File: src/rtl/fp_arb_pkg.sv
// Shared definitions for the fp_add_arbiter block.
//   - state_e   : FSM state encoding (IDLE=0, ISSUE=1, FLUSH=2)
//   - NDefault  : default requester count
//   - BDefault  : default operand/result width
//   - LatDefault: default adder hold time in cycles
package fp_arb_pkg;

  localparam int unsigned NDefault   = 4;
  localparam int unsigned BDefault   = 32;
  localparam int unsigned LatDefault = 48;

  typedef enum logic [1:0] {
    StIdle  = 2'd0,
    StIssue = 2'd1,
    StFlush = 2'd2
  } state_e;

endpackage

File: src/rtl/rr_arbiter.sv
// Round-robin one-hot selector.
// Ports:
//   req_i [N]  : request vector
//   ptr_i [PW] : index with highest priority this cycle
//   gnt_o [N]  : one-hot grant (all zero when no request)
module rr_arbiter #(
  parameter int unsigned N  = 4,
  parameter int unsigned PW = 2
) (
  input  logic [N-1:0]  req_i,
  input  logic [PW-1:0] ptr_i,
  output logic [N-1:0]  gnt_o
);

  logic [N-1:0]   rot;
  logic [N-1:0]   rot_gnt;
  logic [2*N-1:0] gnt2;
  logic           found;

  // Rotate so the pointer index sits at bit 0, pick the lowest set bit,
  // then rotate the one-hot result back.
  always_comb begin
    rot     = N'({req_i, req_i} >> ptr_i);
    rot_gnt = '0;
    found   = 1'b0;
    for (int unsigned i = 0; i < N; i++) begin
      if (!found && rot[i]) begin
        rot_gnt[i] = 1'b1;
        found      = 1'b1;
      end
    end
    gnt2  = {{N{1'b0}}, rot_gnt} << ptr_i;
    gnt_o = gnt2[N-1:0] | gnt2[2*N-1:N];
  end

endmodule

File: src/rtl/fp_add_arbiter.sv
// Round-robin arbiter sharing one multi-cycle floating-point adder among N requesters.
// One operation is in flight at a time: IDLE (grant) -> ISSUE (LAT cycles, adder
// enabled) -> FLUSH (adder disabled, result strobe) -> IDLE.
// Optional feature macro: FP_ARB_ZERO_BYPASS_EN -- an operand equal to +0 skips
// ISSUE and returns the other operand directly.
// Ports:
//   clk_i        : clock, rising edge
//   rst_i        : synchronous active-low reset
//   req_i  [N]   : per-requester level request, held until granted
//   a_i/b_i[N*B] : packed operands, slice k for requester k
//   gnt_o  [N]   : one-hot grant pulse, operands latched this cycle
//   add_en_o     : shared adder enable
//   add_g1_o/add_g2_o [B] : adder operands
//   add_sum_i [B]: adder result
//   res_valid_o  : one-cycle result strobe
//   res_o [B], res_id_o : result and originating requester index
//   busy_o       : high whenever the FSM is not in IDLE
module fp_add_arbiter
  import fp_arb_pkg::*;
#(
  parameter int unsigned N   = NDefault,
  parameter int unsigned B   = BDefault,
  parameter int unsigned LAT = LatDefault
) (
  input  logic                 clk_i,
  input  logic                 rst_i,
  input  logic [N-1:0]         req_i,
  input  logic [N*B-1:0]       a_i,
  input  logic [N*B-1:0]       b_i,
  output logic [N-1:0]         gnt_o,
  output logic                 add_en_o,
  output logic [B-1:0]         add_g1_o,
  output logic [B-1:0]         add_g2_o,
  input  logic [B-1:0]         add_sum_i,
  output logic                 res_valid_o,
  output logic [B-1:0]         res_o,
  output logic [$clog2(N)-1:0] res_id_o,
  output logic                 busy_o
);

  localparam int unsigned IW = $clog2(N);
  localparam int unsigned CW = $clog2(LAT);

  state_e        state_q;
  logic [IW-1:0] ptr_q;
  logic [IW-1:0] id_q;
  logic [IW-1:0] res_id_q;
  logic [CW-1:0] cnt_q;
  logic [B-1:0]  op_a_q;
  logic [B-1:0]  op_b_q;
  logic [B-1:0]  res_q;
  logic          add_en_q;
  logic          res_valid_q;

  logic [N-1:0]  arb_gnt;
  logic [IW-1:0] gnt_idx;
  logic [B-1:0]  sel_a;
  logic [B-1:0]  sel_b;
  logic          grant;

  rr_arbiter #(
    .N  (N),
    .PW (IW)
  ) u_rr_arbiter (
    .req_i (req_i),
    .ptr_i (ptr_q),
    .gnt_o (arb_gnt)
  );

  // Grant is suppressed during reset so no operand latch can be lost.
  always_comb begin
    grant   = rst_i && (state_q == StIdle) && (|req_i);
    gnt_idx = '0;
    sel_a   = '0;
    sel_b   = '0;
    for (int unsigned i = 0; i < N; i++) begin
      if (arb_gnt[i]) begin
        gnt_idx = IW'(i);
        sel_a   = a_i[i*B +: B];
        sel_b   = b_i[i*B +: B];
      end
    end
  end

  always_ff @(posedge clk_i) begin
    if (!rst_i) begin
      state_q     <= StIdle;
      ptr_q       <= '0;
      id_q        <= '0;
      res_id_q    <= '0;
      cnt_q       <= '0;
      op_a_q      <= '0;
      op_b_q      <= '0;
      res_q       <= '0;
      add_en_q    <= 1'b0;
      res_valid_q <= 1'b0;
    end else begin
      res_valid_q <= 1'b0;
      unique case (state_q)
        StIdle: begin
          if (grant) begin
            op_a_q <= sel_a;
            op_b_q <= sel_b;
            id_q   <= gnt_idx;
            ptr_q  <= (gnt_idx == IW'(N - 1)) ? '0 : gnt_idx + 1'b1;
            cnt_q  <= '0;
`ifdef FP_ARB_ZERO_BYPASS_EN
            if ((sel_a == '0) || (sel_b == '0)) begin
              // Adding +0 is the identity; both zero yields sel_b = 0.
              res_q       <= (sel_a == '0) ? sel_b : sel_a;
              res_id_q    <= gnt_idx;
              res_valid_q <= 1'b1;
              state_q     <= StFlush;
            end else begin
              add_en_q <= 1'b1;
              state_q  <= StIssue;
            end
`else
            add_en_q <= 1'b1;
            state_q  <= StIssue;
`endif
          end
        end
        StIssue: begin
          if (cnt_q == CW'(LAT - 1)) begin
            res_q       <= add_sum_i;
            res_id_q    <= id_q;
            res_valid_q <= 1'b1;
            add_en_q    <= 1'b0;
            state_q     <= StFlush;
          end else begin
            cnt_q <= cnt_q + 1'b1;
          end
        end
        StFlush: begin
          state_q <= StIdle;
        end
        default: begin
          state_q <= StIdle;
        end
      endcase
    end
  end

  assign gnt_o       = grant ? arb_gnt : '0;
  assign add_en_o    = add_en_q;
  assign add_g1_o    = op_a_q;
  assign add_g2_o    = op_b_q;
  assign res_valid_o = res_valid_q;
  assign res_o       = res_q;
  assign res_id_o    = res_id_q;
  assign busy_o      = (state_q != StIdle);

endmodule

File: config.mk
export PLATFORM = asap7
export DESIGN_NAME = fp_add_arbiter
export DESIGN_NICKNAME = d
export VERILOG_FILES = /design/src/rtl/fp_arb_pkg.sv /design/src/rtl/rr_arbiter.sv /design/src/rtl/fp_add_arbiter.sv
export SDC_FILE = /design/constraint.sdc
export NUM_CORES = 1
export LEC_CHECK = 0
export BUFFER_PORTS_ARGS = -buffer_cell BUFx4_ASAP7_75t_R
export CELL_PAD_IN_SITES_DETAIL_PLACEMENT = 0
export CELL_PAD_IN_SITES_GLOBAL_PLACEMENT = 1
export CORE_ASPECT_RATIO = 0.8
export CORE_MARGIN = 2.5
export CORE_UTILIZATION = 34
export CORNER = WC
export DETAILED_ROUTE_END_ITERATION = 6
export PLACE_DENSITY_LB_ADDON = 0.2
export SYNTH_ARGS = -nofsm -noshare
export SYNTH_HDL_FRONTEND = slang
export SYNTH_SLANG_ARGS = --single-unit
File: constraint.sdc
# times in ps, capacitances in fF
create_clock -name clk_i -period 500 [get_ports clk_i]
set_input_delay 50 -clock clk_i [delete_from_list [all_inputs] [get_ports clk_i]]
set_output_delay 50 -clock clk_i [all_outputs]
set_load 1 [all_outputs]
File: asap7_excerpts/config.mk
# From asap7/config.mk (excerpt)
# The design's config.mk overrides what is set with ?=.
export DONT_USE_CELLS          = *x1p*_ASAP7* *xp*_ASAP7*
export DONT_USE_CELLS          += SDF* ICG*
export MIN_ROUTING_LAYER       ?= M2
export MIN_CLK_ROUTING_LAYER   ?= M4
export MAX_ROUTING_LAYER       ?= M7
File: asap7_excerpts/tech.lef
# From asap7/lef/asap7_tech_1x_201209.lef (excerpt)
LAYER M2
  TYPE ROUTING ;
  DIRECTION HORIZONTAL ;
  WIDTH 0.018 ;
  PITCH 0.045 0.036 ;
END M2
LAYER M3
  TYPE ROUTING ;
  DIRECTION VERTICAL ;
  PITCH 0.036 ;
  WIDTH 0.018 ;
END M3
LAYER M4
  TYPE ROUTING ;
  DIRECTION HORIZONTAL ;
  PITCH 0.048 ;
  WIDTH 0.024 ;
END M4
LAYER M5
  TYPE ROUTING ;
  DIRECTION VERTICAL ;
  PITCH 0.048 ;
  WIDTH 0.024 ;
END M5
LAYER M6
  TYPE ROUTING ;
  DIRECTION HORIZONTAL ;
  PITCH 0.064 ;
  WIDTH 0.032 ;
END M6
LAYER M7
  TYPE ROUTING ;
  DIRECTION VERTICAL ;
  PITCH 0.064 ;
  WIDTH 0.032 ;
  TYPE ROUTING ;
  DIRECTION VERTICAL ;
END M7
# From asap7/lef/asap7sc7p5t_28_R_1x_220121a.lef (excerpt)
SITE asap7sc7p5t
  CLASS CORE ;
  SIZE 0.054 BY 0.270 ;
END asap7sc7p5t
File: asap7_excerpts/setRC.tcl
# From asap7/setRC.tcl (excerpt)
# Resistance in kohm and capacitance in fF, per um of wire. Final timing uses extracted values instead.
set_layer_rc -layer M2 -resistance 4.62311E-02 -capacitance 1.84542E-01
set_layer_rc -layer M3 -resistance 3.63251E-02 -capacitance 1.53955E-01
set_layer_rc -layer M4 -resistance 2.03083E-02 -capacitance 1.89434E-01
set_layer_rc -layer M5 -resistance 1.93005E-02 -capacitance 1.71593E-01
set_layer_rc -layer M6 -resistance 1.18619E-02 -capacitance 1.76146E-01
set_layer_rc -layer M7 -resistance 1.25311E-02 -capacitance 1.47030E-01
set_wire_rc -signal -resistance 3.23151E-02 -capacitance 1.73323E-01
set_wire_rc -clock -resistance 5.13971E-02 -capacitance 1.44549E-01
File: asap7_excerpts/cells.lib
/* Parts of the Liberty data used for synthesis and timing (excerpt, values as in the source). It
   holds, for a selection of cell families, the type with the most total area after synthesis. It
   also covers part of the worst setup path after layout. Delay tables are given for some arcs of
   that path. All files have the units and conditions of the first. Everything else is left out. */
/* asap7/lib/NLDM/asap7sc7p5t_AO_RVT_SS_nldm_211120.lib.gz */
library (asap7sc7p5t_AO_RVT_SS_nldm_211120) {
  delay_model : table_lookup;
  capacitive_load_unit (1,ff);
  leakage_power_unit : "1pW";
  time_unit : "1ps";
  voltage_unit : "1V";
  nom_temperature : 100;
  nom_voltage : 0.63;
  operating_conditions (PVT_0P63V_100C) {
    process : 1;
    temperature : 100;
    voltage : 0.63;
  }
  cell (AO221x1_ASAP7_75t_R) {
    area : 0.1458;
    leakage_power () {
      value : 1552.65;
    }
    pin (Y) {
      direction : output;
      function : "(A1 * A2) + (B1 * B2) + (C)";
    }
    pin (A1) {
      direction : input;
      capacitance : 0.437155;
      rise_capacitance : 0.434319;
      fall_capacitance : 0.437155;
    }
    pin (A2) {
      direction : input;
      capacitance : 0.404668;
      rise_capacitance : 0.403759;
      fall_capacitance : 0.404668;
    }
    pin (B1) {
      direction : input;
      capacitance : 0.483656;
      rise_capacitance : 0.483545;
      fall_capacitance : 0.483656;
    }
    pin (B2) {
      direction : input;
      capacitance : 0.451061;
      rise_capacitance : 0.451061;
      fall_capacitance : 0.44697;
    }
    pin (C) {
      direction : input;
      capacitance : 0.447895;
      rise_capacitance : 0.443705;
      fall_capacitance : 0.447895;
    }
  }
}
/* asap7/lib/NLDM/asap7sc7p5t_INVBUF_RVT_SS_nldm_220122.lib.gz */
library (asap7sc7p5t_INVBUF_RVT_SS_nldm_211120) {
  cell (INVx1_ASAP7_75t_R) {
    area : 0.04374;
    leakage_power () {
      value : 707.158;
    }
    pin (Y) {
      direction : output;
      function : "!A";
    }
    pin (A) {
      direction : input;
      capacitance : 0.578766;
      rise_capacitance : 0.578766;
      fall_capacitance : 0.578112;
    }
  }
}
/* asap7/lib/NLDM/asap7sc7p5t_OA_RVT_SS_nldm_211120.lib.gz */
library (asap7sc7p5t_OA_RVT_SS_nldm_211120) {
  lu_table_template (delay_template_7x7_x1) {
    variable_1 : input_net_transition;
    variable_2 : total_output_net_capacitance;
  }
  cell (OA211x2_ASAP7_75t_R) {
    area : 0.11664;
    pin (Y) {
      direction : output;
      function : "(A1 * B * C) + (A2 * B * C)";
      timing () {
        related_pin : "A1";
        timing_sense : positive_unate;
        timing_type : combinational;
        cell_fall (delay_template_7x7_x1) {
          index_1 ("5, 10, 20, 40, 80, 160, 320");
          index_2 ("1.44, 2.88, 5.76, 11.52, 23.04, 46.08, 92.16");
          values ( \
            "48.7493, 54.8439, 64.547, 80.7502, 109.99, 166.318, 278.167", \
            "49.9649, 56.0692, 65.7736, 81.9416, 111.195, 167.538, 279.357", \
            "52.2261, 58.3237, 67.9616, 84.1614, 113.373, 169.702, 281.57", \
            "56.8861, 62.9885, 72.6912, 88.8438, 118.083, 174.419, 286.267", \
            "65.9658, 72.1268, 81.8807, 97.9023, 127.023, 183.384, 295.138", \
            "79.7234, 86.2773, 96.5354, 113.163, 142.785, 199.203, 310.913", \
            "99.7409, 106.917, 117.877, 135.451, 165.633, 221.99, 334.234" \
          );
        }
      }
    }
    pin (A1) {
      direction : input;
      capacitance : 0.452518;
      rise_capacitance : 0.450054;
      fall_capacitance : 0.452518;
    }
    pin (A2) {
      direction : input;
      capacitance : 0.481403;
      rise_capacitance : 0.481403;
      fall_capacitance : 0.480953;
    }
    pin (B) {
      direction : input;
      capacitance : 0.364942;
      rise_capacitance : 0.364942;
      fall_capacitance : 0.359935;
    }
    pin (C) {
      direction : input;
      capacitance : 0.375156;
      rise_capacitance : 0.375156;
      fall_capacitance : 0.368269;
    }
  }
  cell (OA21x2_ASAP7_75t_R) {
    area : 0.10206;
    leakage_power () {
      value : 2495.68;
    }
    pin (Y) {
      direction : output;
      function : "(A1 * B) + (A2 * B)";
    }
    pin (A1) {
      direction : input;
      capacitance : 0.513005;
      rise_capacitance : 0.508331;
      fall_capacitance : 0.513005;
    }
    pin (A2) {
      direction : input;
      capacitance : 0.542924;
      rise_capacitance : 0.542924;
      fall_capacitance : 0.542145;
    }
    pin (B) {
      direction : input;
      capacitance : 0.531608;
      rise_capacitance : 0.531608;
      fall_capacitance : 0.525547;
    }
  }
}
/* asap7/lib/NLDM/asap7sc7p5t_SEQ_RVT_SS_nldm_220123.lib */
library (asap7sc7p5t_SEQ_RVT_SS_nldm_220123) {
  lu_table_template (delay_template_7x7) {
    variable_1 : input_net_transition;
    variable_2 : total_output_net_capacitance;
  }
  cell (DFFHQNx1_ASAP7_75t_R) {
    area : 0.2916;
    leakage_power () {
      value : 3148.24;
    }
    pin (QN) {
      direction : output;
      function : "IQN";
      timing () {
        related_pin : "CLK";
        timing_sense : non_unate;
        timing_type : rising_edge;
        cell_fall (delay_template_7x7) {
          index_1 ("5, 10, 20, 40, 80, 160, 320");
          index_2 ("0.72, 1.44, 2.88, 5.76, 11.52, 23.04, 46.08");
          values ( \
            "68.9433, 77.2515, 90.3294, 109.369, 140.568, 197.644, 309.42", \
            "70.7562, 79.0601, 92.1511, 111.196, 142.39, 199.458, 311.233", \
            "74.375, 82.6789, 95.7604, 114.813, 145.952, 203.077, 314.854", \
            "81.2066, 89.5065, 102.591, 121.647, 152.842, 209.916, 321.694", \
            "91.8459, 100.137, 113.216, 132.27, 163.476, 220.554, 332.333", \
            "106.723, 115.02, 128.135, 147.19, 178.431, 235.508, 347.295", \
            "127.73, 135.986, 149.019, 168.13, 199.333, 256.593, 368.331" \
          );
        }
      }
    }
    pin (CLK) {
      direction : input;
      capacitance : 0.446638;
      rise_capacitance : 0.446567;
      fall_capacitance : 0.446638;
    }
    pin (D) {
      direction : input;
      capacitance : 0.524726;
      rise_capacitance : 0.524726;
      fall_capacitance : 0.518657;
    }
    ff (IQN,IQNN) {
      clocked_on : "CLK";
      next_state : "!D";
    }
  }
}
/* asap7/lib/NLDM/asap7sc7p5t_SIMPLE_RVT_SS_nldm_211120.lib.gz */
library (asap7sc7p5t_SIMPLE_RVT_SS_nldm_211120) {
  lu_table_template (delay_template_7x7_x1) {
    variable_1 : input_net_transition;
    variable_2 : total_output_net_capacitance;
  }
  cell (AND2x4_ASAP7_75t_R) {
    area : 0.1458;
    pin (Y) {
      direction : output;
      function : "(A * B)";
      timing () {
        related_pin : "A";
        timing_sense : positive_unate;
        timing_type : combinational;
        cell_fall (delay_template_7x7_x1) {
          index_1 ("5, 10, 20, 40, 80, 160, 320");
          index_2 ("2.88, 5.76, 11.52, 23.04, 46.08, 92.16, 184.32");
          values ( \
            "28.6154, 33.2683, 41.2069, 55.7248, 83.9237, 139.918, 251.681", \
            "30.2668, 34.9419, 42.8763, 57.4039, 85.6072, 141.6, 253.367", \
            "33.8165, 38.4801, 46.4199, 60.959, 89.1822, 145.18, 256.948", \
            "41.166, 45.7894, 53.7064, 68.2705, 96.4793, 152.477, 264.248", \
            "52.9337, 57.8123, 65.9665, 80.587, 108.803, 164.814, 276.547", \
            "68.7094, 74.0895, 82.6853, 97.5509, 125.807, 181.814, 293.544", \
            "90.0822, 96.0803, 105.4, 120.829, 149.275, 205.306, 317.226" \
          );
        }
      }
    }
    pin (A) {
      direction : input;
      capacitance : 0.952813;
      rise_capacitance : 0.952813;
      fall_capacitance : 0.933266;
    }
    pin (B) {
      direction : input;
      capacitance : 0.914873;
      rise_capacitance : 0.914334;
      fall_capacitance : 0.914873;
    }
  }
}
[Word level (Yosys, flattened, before mapping)]
Index checks and enable logic that the tools add are counted.
Operators by class
  $add $sub $neg: 2
  equality and inequality tests: 6
  shifts and indexed selects: 2
  mux-type cells: 29
  bitwise operators: 1
  reductions and logical operators: 18
Operators by type and width (number)
  $mux W32: 8
  $mux W6: 2
  $pmux W6 S2: 1
  $mux W1: 10
  $mux W2: 5
  $reduce_and A2 Y1: 4
  $shl A4 B2 Y8: 1
  $shr A8 B2 Y4: 1
  $add A6 B1 Y6 const B: 1
  $eq A6 B6 Y1 const B: 1
  $ne A2 B2 Y1 const B: 3
  $reduce_and A3 Y1: 2
  $logic_and A1 B1 Y1: 5
  $mux W4: 1
  $or A4 B4 Y4: 1
  $pmux W2 S2: 1
  $reduce_bool A2 Y1: 2
  $reduce_or A4 Y1: 1
  $logic_not A1 Y1: 3
  $add A2 B1 Y2 const B: 1
  $eq A2 B1 Y1 const B: 1
  $eq A2 B2 Y1 const B: 1
  $logic_not A2 Y1: 1
  $pmux W1 S2: 1
Storage, ports and cells
  register bits after elaboration: 112
  bits of input ports: 294
  output and inout bits: 105

[Longest topological paths before layout]
  word-level depth: 18
  depth in mapped cells: 8
  mapped depth without buffers: 5

[By module]
From an unflattened synthesis, not the netlist that was laid out.
Second synthesis, totals
  cell total of the unflattened synthesis: 939
  area total of the unflattened synthesis: 103.955 um^2
By module, submodules not included
  fp_add_arbiter: times used 1, cells each 917, area each 101.725 um^2, sequential area each 32.659 um^2
  rr_arbiter: times used 1, cells each 22, area each 2.231 um^2, sequential area each 0.000 um^2

[Worst setup path after synthesis]
OpenSTA, ideal clock, no wires.
  path type: register to register
  from: reg cnt_q[2]
  to: reg res_q[26], in the netlist res_o[26]
  arrival time: 397.6 ps
  data required time: 472.7 ps
  setup slack: 75.1 ps
  stages on the path, launching flop included: 9
  buffers on the path: 3
  period minus slack after synthesis: 424.9 ps
  path through: DFFHQNx1 -> OR3x1 -> OR4x1 -> OR2x2 -> BUFx12f -> BUFx12f -> NAND2x1 -> OA211x2 -> BUFx3
On the way
  word-level cells in the longest chain between the ends: 2
Ends and longest elaborated chain
  start: declaration: RTL line fp_add_arbiter.sv:48  | logic [CW-1:0] cnt_q;
  start signal: assignment: RTL line fp_add_arbiter.sv:132  | cnt_q <= cnt_q + 1'b1;
  $eq A6 B6 Y1: RTL line fp_add_arbiter.sv:125  | if (cnt_q == CW'(LAT - 1)) begin
  $reduce_and A2 Y1 (no source line)
  end signal: assignment: RTL line fp_add_arbiter.sv:126  | res_q <= add_sum_i;
  end: declaration: RTL line fp_add_arbiter.sv:51  | logic [B-1:0] res_q;
Every way passes these cells.
A chain may end at the register's enable or synchronous reset.

[Worst setup path in the final report]
  from: reg ptr_q[1]
  to: out gnt_o[2]
On the way
  word-level cells in the longest chain between the ends: 14
  elaborated cells on any way between the ends: 16
Ends and longest elaborated chain
  start: declaration: RTL line fp_add_arbiter.sv:45  | logic [IW-1:0] ptr_q;
  start signal: assignment: RTL line fp_add_arbiter.sv:105  | ptr_q <= (gnt_idx == IW'(N - 1)) ? '0 : gnt_idx + 1'b1;
  $shr A8 B2 Y4: RTL line rr_arbiter.sv:23  | rot = N'({req_i, req_i} >> ptr_i);
  $mux W1: RTL line rr_arbiter.sv:27  | if (!found && rot[i]) begin
  $logic_not A1 Y1: RTL line rr_arbiter.sv:27
  $logic_and A1 B1 Y1: RTL line rr_arbiter.sv:27
  $mux W1: RTL line rr_arbiter.sv:27
  $logic_not A1 Y1: RTL line rr_arbiter.sv:27
  $logic_and A1 B1 Y1: RTL line rr_arbiter.sv:27
  $mux W1: RTL line rr_arbiter.sv:27
  $logic_not A1 Y1: RTL line rr_arbiter.sv:27
  $logic_and A1 B1 Y1: RTL line rr_arbiter.sv:27
  $mux W1: RTL line rr_arbiter.sv:27
  $shl A4 B2 Y8 *: RTL line rr_arbiter.sv:32  | gnt2 = {{N{1'b0}}, rot_gnt} << ptr_i;
  $or A4 B4 Y4 *: RTL line rr_arbiter.sv:33  | gnt_o = gnt2[N-1:0] | gnt2[2*N-1:N];
  $mux W4 *: RTL line fp_add_arbiter.sv:145  | assign gnt_o = grant ? arb_gnt : '0;
  end: declaration: RTL line fp_add_arbiter.sv:30  | output logic [N-1:0] gnt_o,
Every way passes the cells marked *; elsewhere a longest branch is shown, timed or not.

[The excerpt's cells in the synthesized netlist]
Cells by type
  DFFHQNx1: number 112, area of all instances 32.659 um^2
  AO221x1: number 64, area of all instances 9.331 um^2
  OA21x2: number 71, area of all instances 7.246 um^2
  INVx1: number 113, area of all instances 4.943 um^2
  OA211x2: number 40, area of all instances 4.666 um^2
  other types (23): number 329, area of all instances 31.434 um^2
  total: number 729, area of all instances 90.279 um^2

[Cell delays on the worst setup path of the routed design]
Loads are pin plus wire capacitance. Wire resistance can move a delay away from a plain table lookup.
Start of the path
  path type: register to output
  launch clock arrival: 100.0 ps
Arcs
  DFFHQNx1: timing arc CLK -> QN, transitions rise -> fall, input wire delay 0.0 ps, input transition 50.8 ps, output load 4.80 fF, arc delay 118.0 ps, arrival at the output 218.0 ps
  BUFx6f: timing arc A -> Y, transitions fall -> fall, input wire delay 0.2 ps, input transition 76.4 ps, output load 2.57 fF, arc delay 44.4 ps, arrival at the output 262.7 ps
  BUFx6f: timing arc A -> Y, transitions fall -> fall, input wire delay 0.4 ps, input transition 14.6 ps, output load 2.48 fF, arc delay 26.4 ps, arrival at the output 289.5 ps
  AND2x4: timing arc A -> Y, transitions fall -> fall, input wire delay 0.2 ps, input transition 11.4 ps, output load 0.63 fF, arc delay 27.1 ps, arrival at the output 316.8 ps
  OA211x2: timing arc A1 -> Y, transitions fall -> fall, input wire delay 0.0 ps, input transition 9.8 ps, output load 3.49 fF, arc delay 57.8 ps, arrival at the output 374.7 ps
  AND2x4: timing arc B -> Y, transitions fall -> fall, input wire delay 0.8 ps, input transition 35.4 ps, output load 1.28 fF, arc delay 35.3 ps, arrival at the output 410.8 ps
  BUFx6f: timing arc A -> Y, transitions fall -> fall, input wire delay 0.1 ps, input transition 14.0 ps, output load 1.49 fF, arc delay 25.1 ps, arrival at the output 436.0 ps
End of the path
  arrival time: 436.1 ps
  data required time: 450.0 ps
  setup slack: 13.9 ps

==> flow_metrics.env <==
export IMPL_power_density_nw_per_um2=4350
export IMPL_final_area_um2=133
export IMPL_clk_latency_ps=101
export IMPL_yosysTopAreaCellShare_pct=36.2
export IMPL_fillers=1359
export IMPL_critical_path_arrival_ps=436
export IMPL_die_x_um=23.2
export IMPL_maxSlewHeadroom_pct=24.6
export IMPL_die_h_um=19.6
export IMPL_grt_max_degree=68
export IMPL_vias_per_cell=7.38
export IMPL_boundaryPins=399
export IMPL_ys_top_cells_by_area="DFFHQNx1 (36%), AO221x1 (10%), AO32x1 (8.5%), OA21x2 (8.0%), AO21x1 (6.8%)"
export IMPL_path_class="flip-flop to primary output"
export IMPL_critPathSlowestCell="DFFHQNx1"
export IMPL_numCtsBuffers=9
export IMPL_clkSinkCount=112
export IMPL_place_area_um2=127
export IMPL_crit_top_cell="BUFx6f"
export IMPL_die_area_um2=454
export IMPL_netlist_instances=729
export IMPL_slowest_delay_ps=118
export IMPL_seq_area_frac_synth_pct=36.2
export IMPL_tightest_slew_ps=241
export IMPL_power_frac_seq_pct=42.0
export IMPL_h_tree_depth=3
export IMPL_cap_violations=0
export IMPL_setup_ws_ps=13.9
export IMPL_grt_pass1_wl_mm=5.23
export IMPL_most_common_layout_cells="BUFx4 (409), INVx1 (113), DFFHQNx1 (112)"
export IMPL_synth_top_area_cell="DFFHQNx1"
export IMPL_syn_area_per_cell_um2=0.124
export IMPL_run_status="completed"
export IMPL_rows=53
export IMPL_p_int_uw=408
export IMPL_switching_share_pct=29.3
export IMPL_numPortBuffers=398
export IMPL_rsz0062_at_grt="true"
export IMPL_grt_pass1_vias=7962
export IMPL_area_growth_synth_to_final_pct=47.5
export IMPL_worstPathCellList="BUFx6f -> BUFx6f -> AND2x4 -> OA211x2 -> AND2x4 -> BUFx6f"
export IMPL_wl_per_cell_um=3.19
export IMPL_synth_seq_cells=112
export IMPL_pre_cts_slack_ps=49.9
export IMPL_cts_root_buf="BUFx4"
export IMPL_vdd_drop_max_mv=1.55
export IMPL_vias=8935
export IMPL_worstHoldPathType="input port to flip-flop"
export IMPL_final_antenna_net_count=0
export IMPL_dr_pass1_iters=4
export IMPL_leakagePower_nw=1830
export IMPL_globalRouteOverflowTotal=0
export IMPL_dp_hpwl_mm=2.92
export IMPL_start_util_pct=34.8
export IMPL_globalplace_congestion=0.580
export IMPL_cp_max_fo=5
export IMPL_synth_area_um2=90.3
export IMPL_finClkSkew_ps=7.73
export IMPL_diodes=0
export IMPL_timing_final_crit_share_pct=97.2
export IMPL_routed_wl_mm=3.86
export IMPL_min_period_ps=486
export IMPL_finalSetupViolCount=0
export IMPL_p_sw_uw=170
export IMPL_final_common_cell="BUFx4"
export IMPL_drive_gt1_share_pct=55.6
export IMPL_cts_buffer_depth=2
export IMPL_cp_required_ps=450
export IMPL_syn_nets=1023
export IMPL_cts_tree="built"
export IMPL_fin_nets=1394
export IMPL_startpoint_type="flip-flop"
export IMPL_synth_cell_types=28
export IMPL_clk_pin_slew_ps=53
export IMPL_clkPwrFrac_pct=19.1
export IMPL_coreArea_um2=260
export IMPL_yosysWarnings=1
export IMPL_drt_iter0_markers=249
export IMPL_drc=0
export IMPL_grt_usage_pct=9.47
export IMPL_critPathCaptureType="primary output"
export IMPL_hold_viol=0
export IMPL_comb_power_share_pct=38.9
export IMPL_drv_slew=0
export IMPL_max_freq_mhz=2060
final timing paths:
path / start / end / slack, ps / depth (start not counted)
setup / recovery: ptr_q[1]$_SDFFE_PN0P_ / gnt_o[2] / 14 / 6
setup reg to reg: ptr_q[1]$_SDFFE_PN0P_ / add_g1_o[29]$_SDFFE_PN0P_ / 16 / 8
hold reg to reg: add_en_o$_SDFFE_PN0P_ / add_en_o$_SDFFE_PN0P_ / 114 / 2
hold / removal: rst_i / state_q[0]$_SDFFE_PN0P_ / 11 / 2
logic make-up (layout without fill, tap and decap cells):
family                     Yosys count  count (layout)  share of synthesized area, %
DFF                                112             112                          36.2
adders and majority gates            1               1                         0.145
xor gates and xnor gates             2               2                         0.355
buffers and inverters              225             601                          16.6
and+or+nand+nor                     76              76                          7.56
AOI/OAI and AO/OA                  313             313                          39.1
flip-flops by register name (all words and copies together) (netlist names):
register     count
res_id_o         2
cnt_q            6
add_g1_o        32
add_g2_o        32
add_en_o         1
ptr_q            2
res_valid_o      1
id_q             2
state_q          2
res_o           32
area by class of cell:
type / count / area (um^2) / area share [%]
inverter: 115 / 5.10 / 3.83
tap: 106 / 3.09 / 2.32
sequential: 112 / 32.7 / 24.5
multi-input combinational: 392 / 42.9 / 32.2
clock inverter: 6 / 1.04 / 0.778
timing repair buffer: 470 / 47.4 / 35.6
clock buffer: 10 / 0.991 / 0.745
through the flow:
step	hold WS (ps)	setup TNS, ps	cells	power [mW]	utilization, %
6_report	11.4	0	1211	0.579	51.3
5_1_grt	3.40	-7.66	1211	0.598	51.3
4_1_cts	6.97	-16.3	1204	0.581	50.9
3_3_place_gp	102	0	1146	0.465	48.7
2_1_floorplan	93.7	0	729	0.368	-
3_5_place_dp	104	0	1146	0.464	48.7
synthesized netlist by cell type (all sizes together):
library cell	instances
AO32	66
OR2	2
XNOR2	2
AND3	6
OAI21	1
MAJ	1
NOR3	1
OR3	5
OA21	71
AND4	2
AO21	70
NAND2	41
AND5	1
NOR2	7
BUF	110
INV	115
AO33	1
OA211	40
AO221	64
OR4	3
DFFHQN	112
AND2	8
layer usage:
metal	global-route usage [%]	share of wire, %	routed length (um)
M7	0	0	0
M6	0	0	0
M5	6.30	11	439
M4	8.54	20	761
M3	14.0	35	1340
M2	19.0	34	1320
power groups by stage:
stage | clock network (mW) | logic (mW) | registers [mW]
after floorplan | 0 | 0.116 | 0.252
after global placement | 0 | 0.212 | 0.253
after detailed placement | 0 | 0.212 | 0.253
after CTS | 0.113 | 0.224 | 0.243
after global routing | 0.119 | 0.235 | 0.244
final | 0.111 | 0.225 | 0.243
critical path: cells and delay by family (launching register included):
kind            cells  cell delay (ps)
simple gates        2               62
flops               1              118
compound gates      1               58
buf+inv             3               96
timing repair:
action | CTS | global route
pin swaps | 3 | 5
gates resized for setup | 10 | 13
setup endpoints to repair | 4 | 19
cloned | 2 | 3
hold buffers | 32 | 0
setup buffers | 8 | 5
hold endpoints to repair | 32 | 0
No activity file was read; power rests on OpenSTA's default activity.
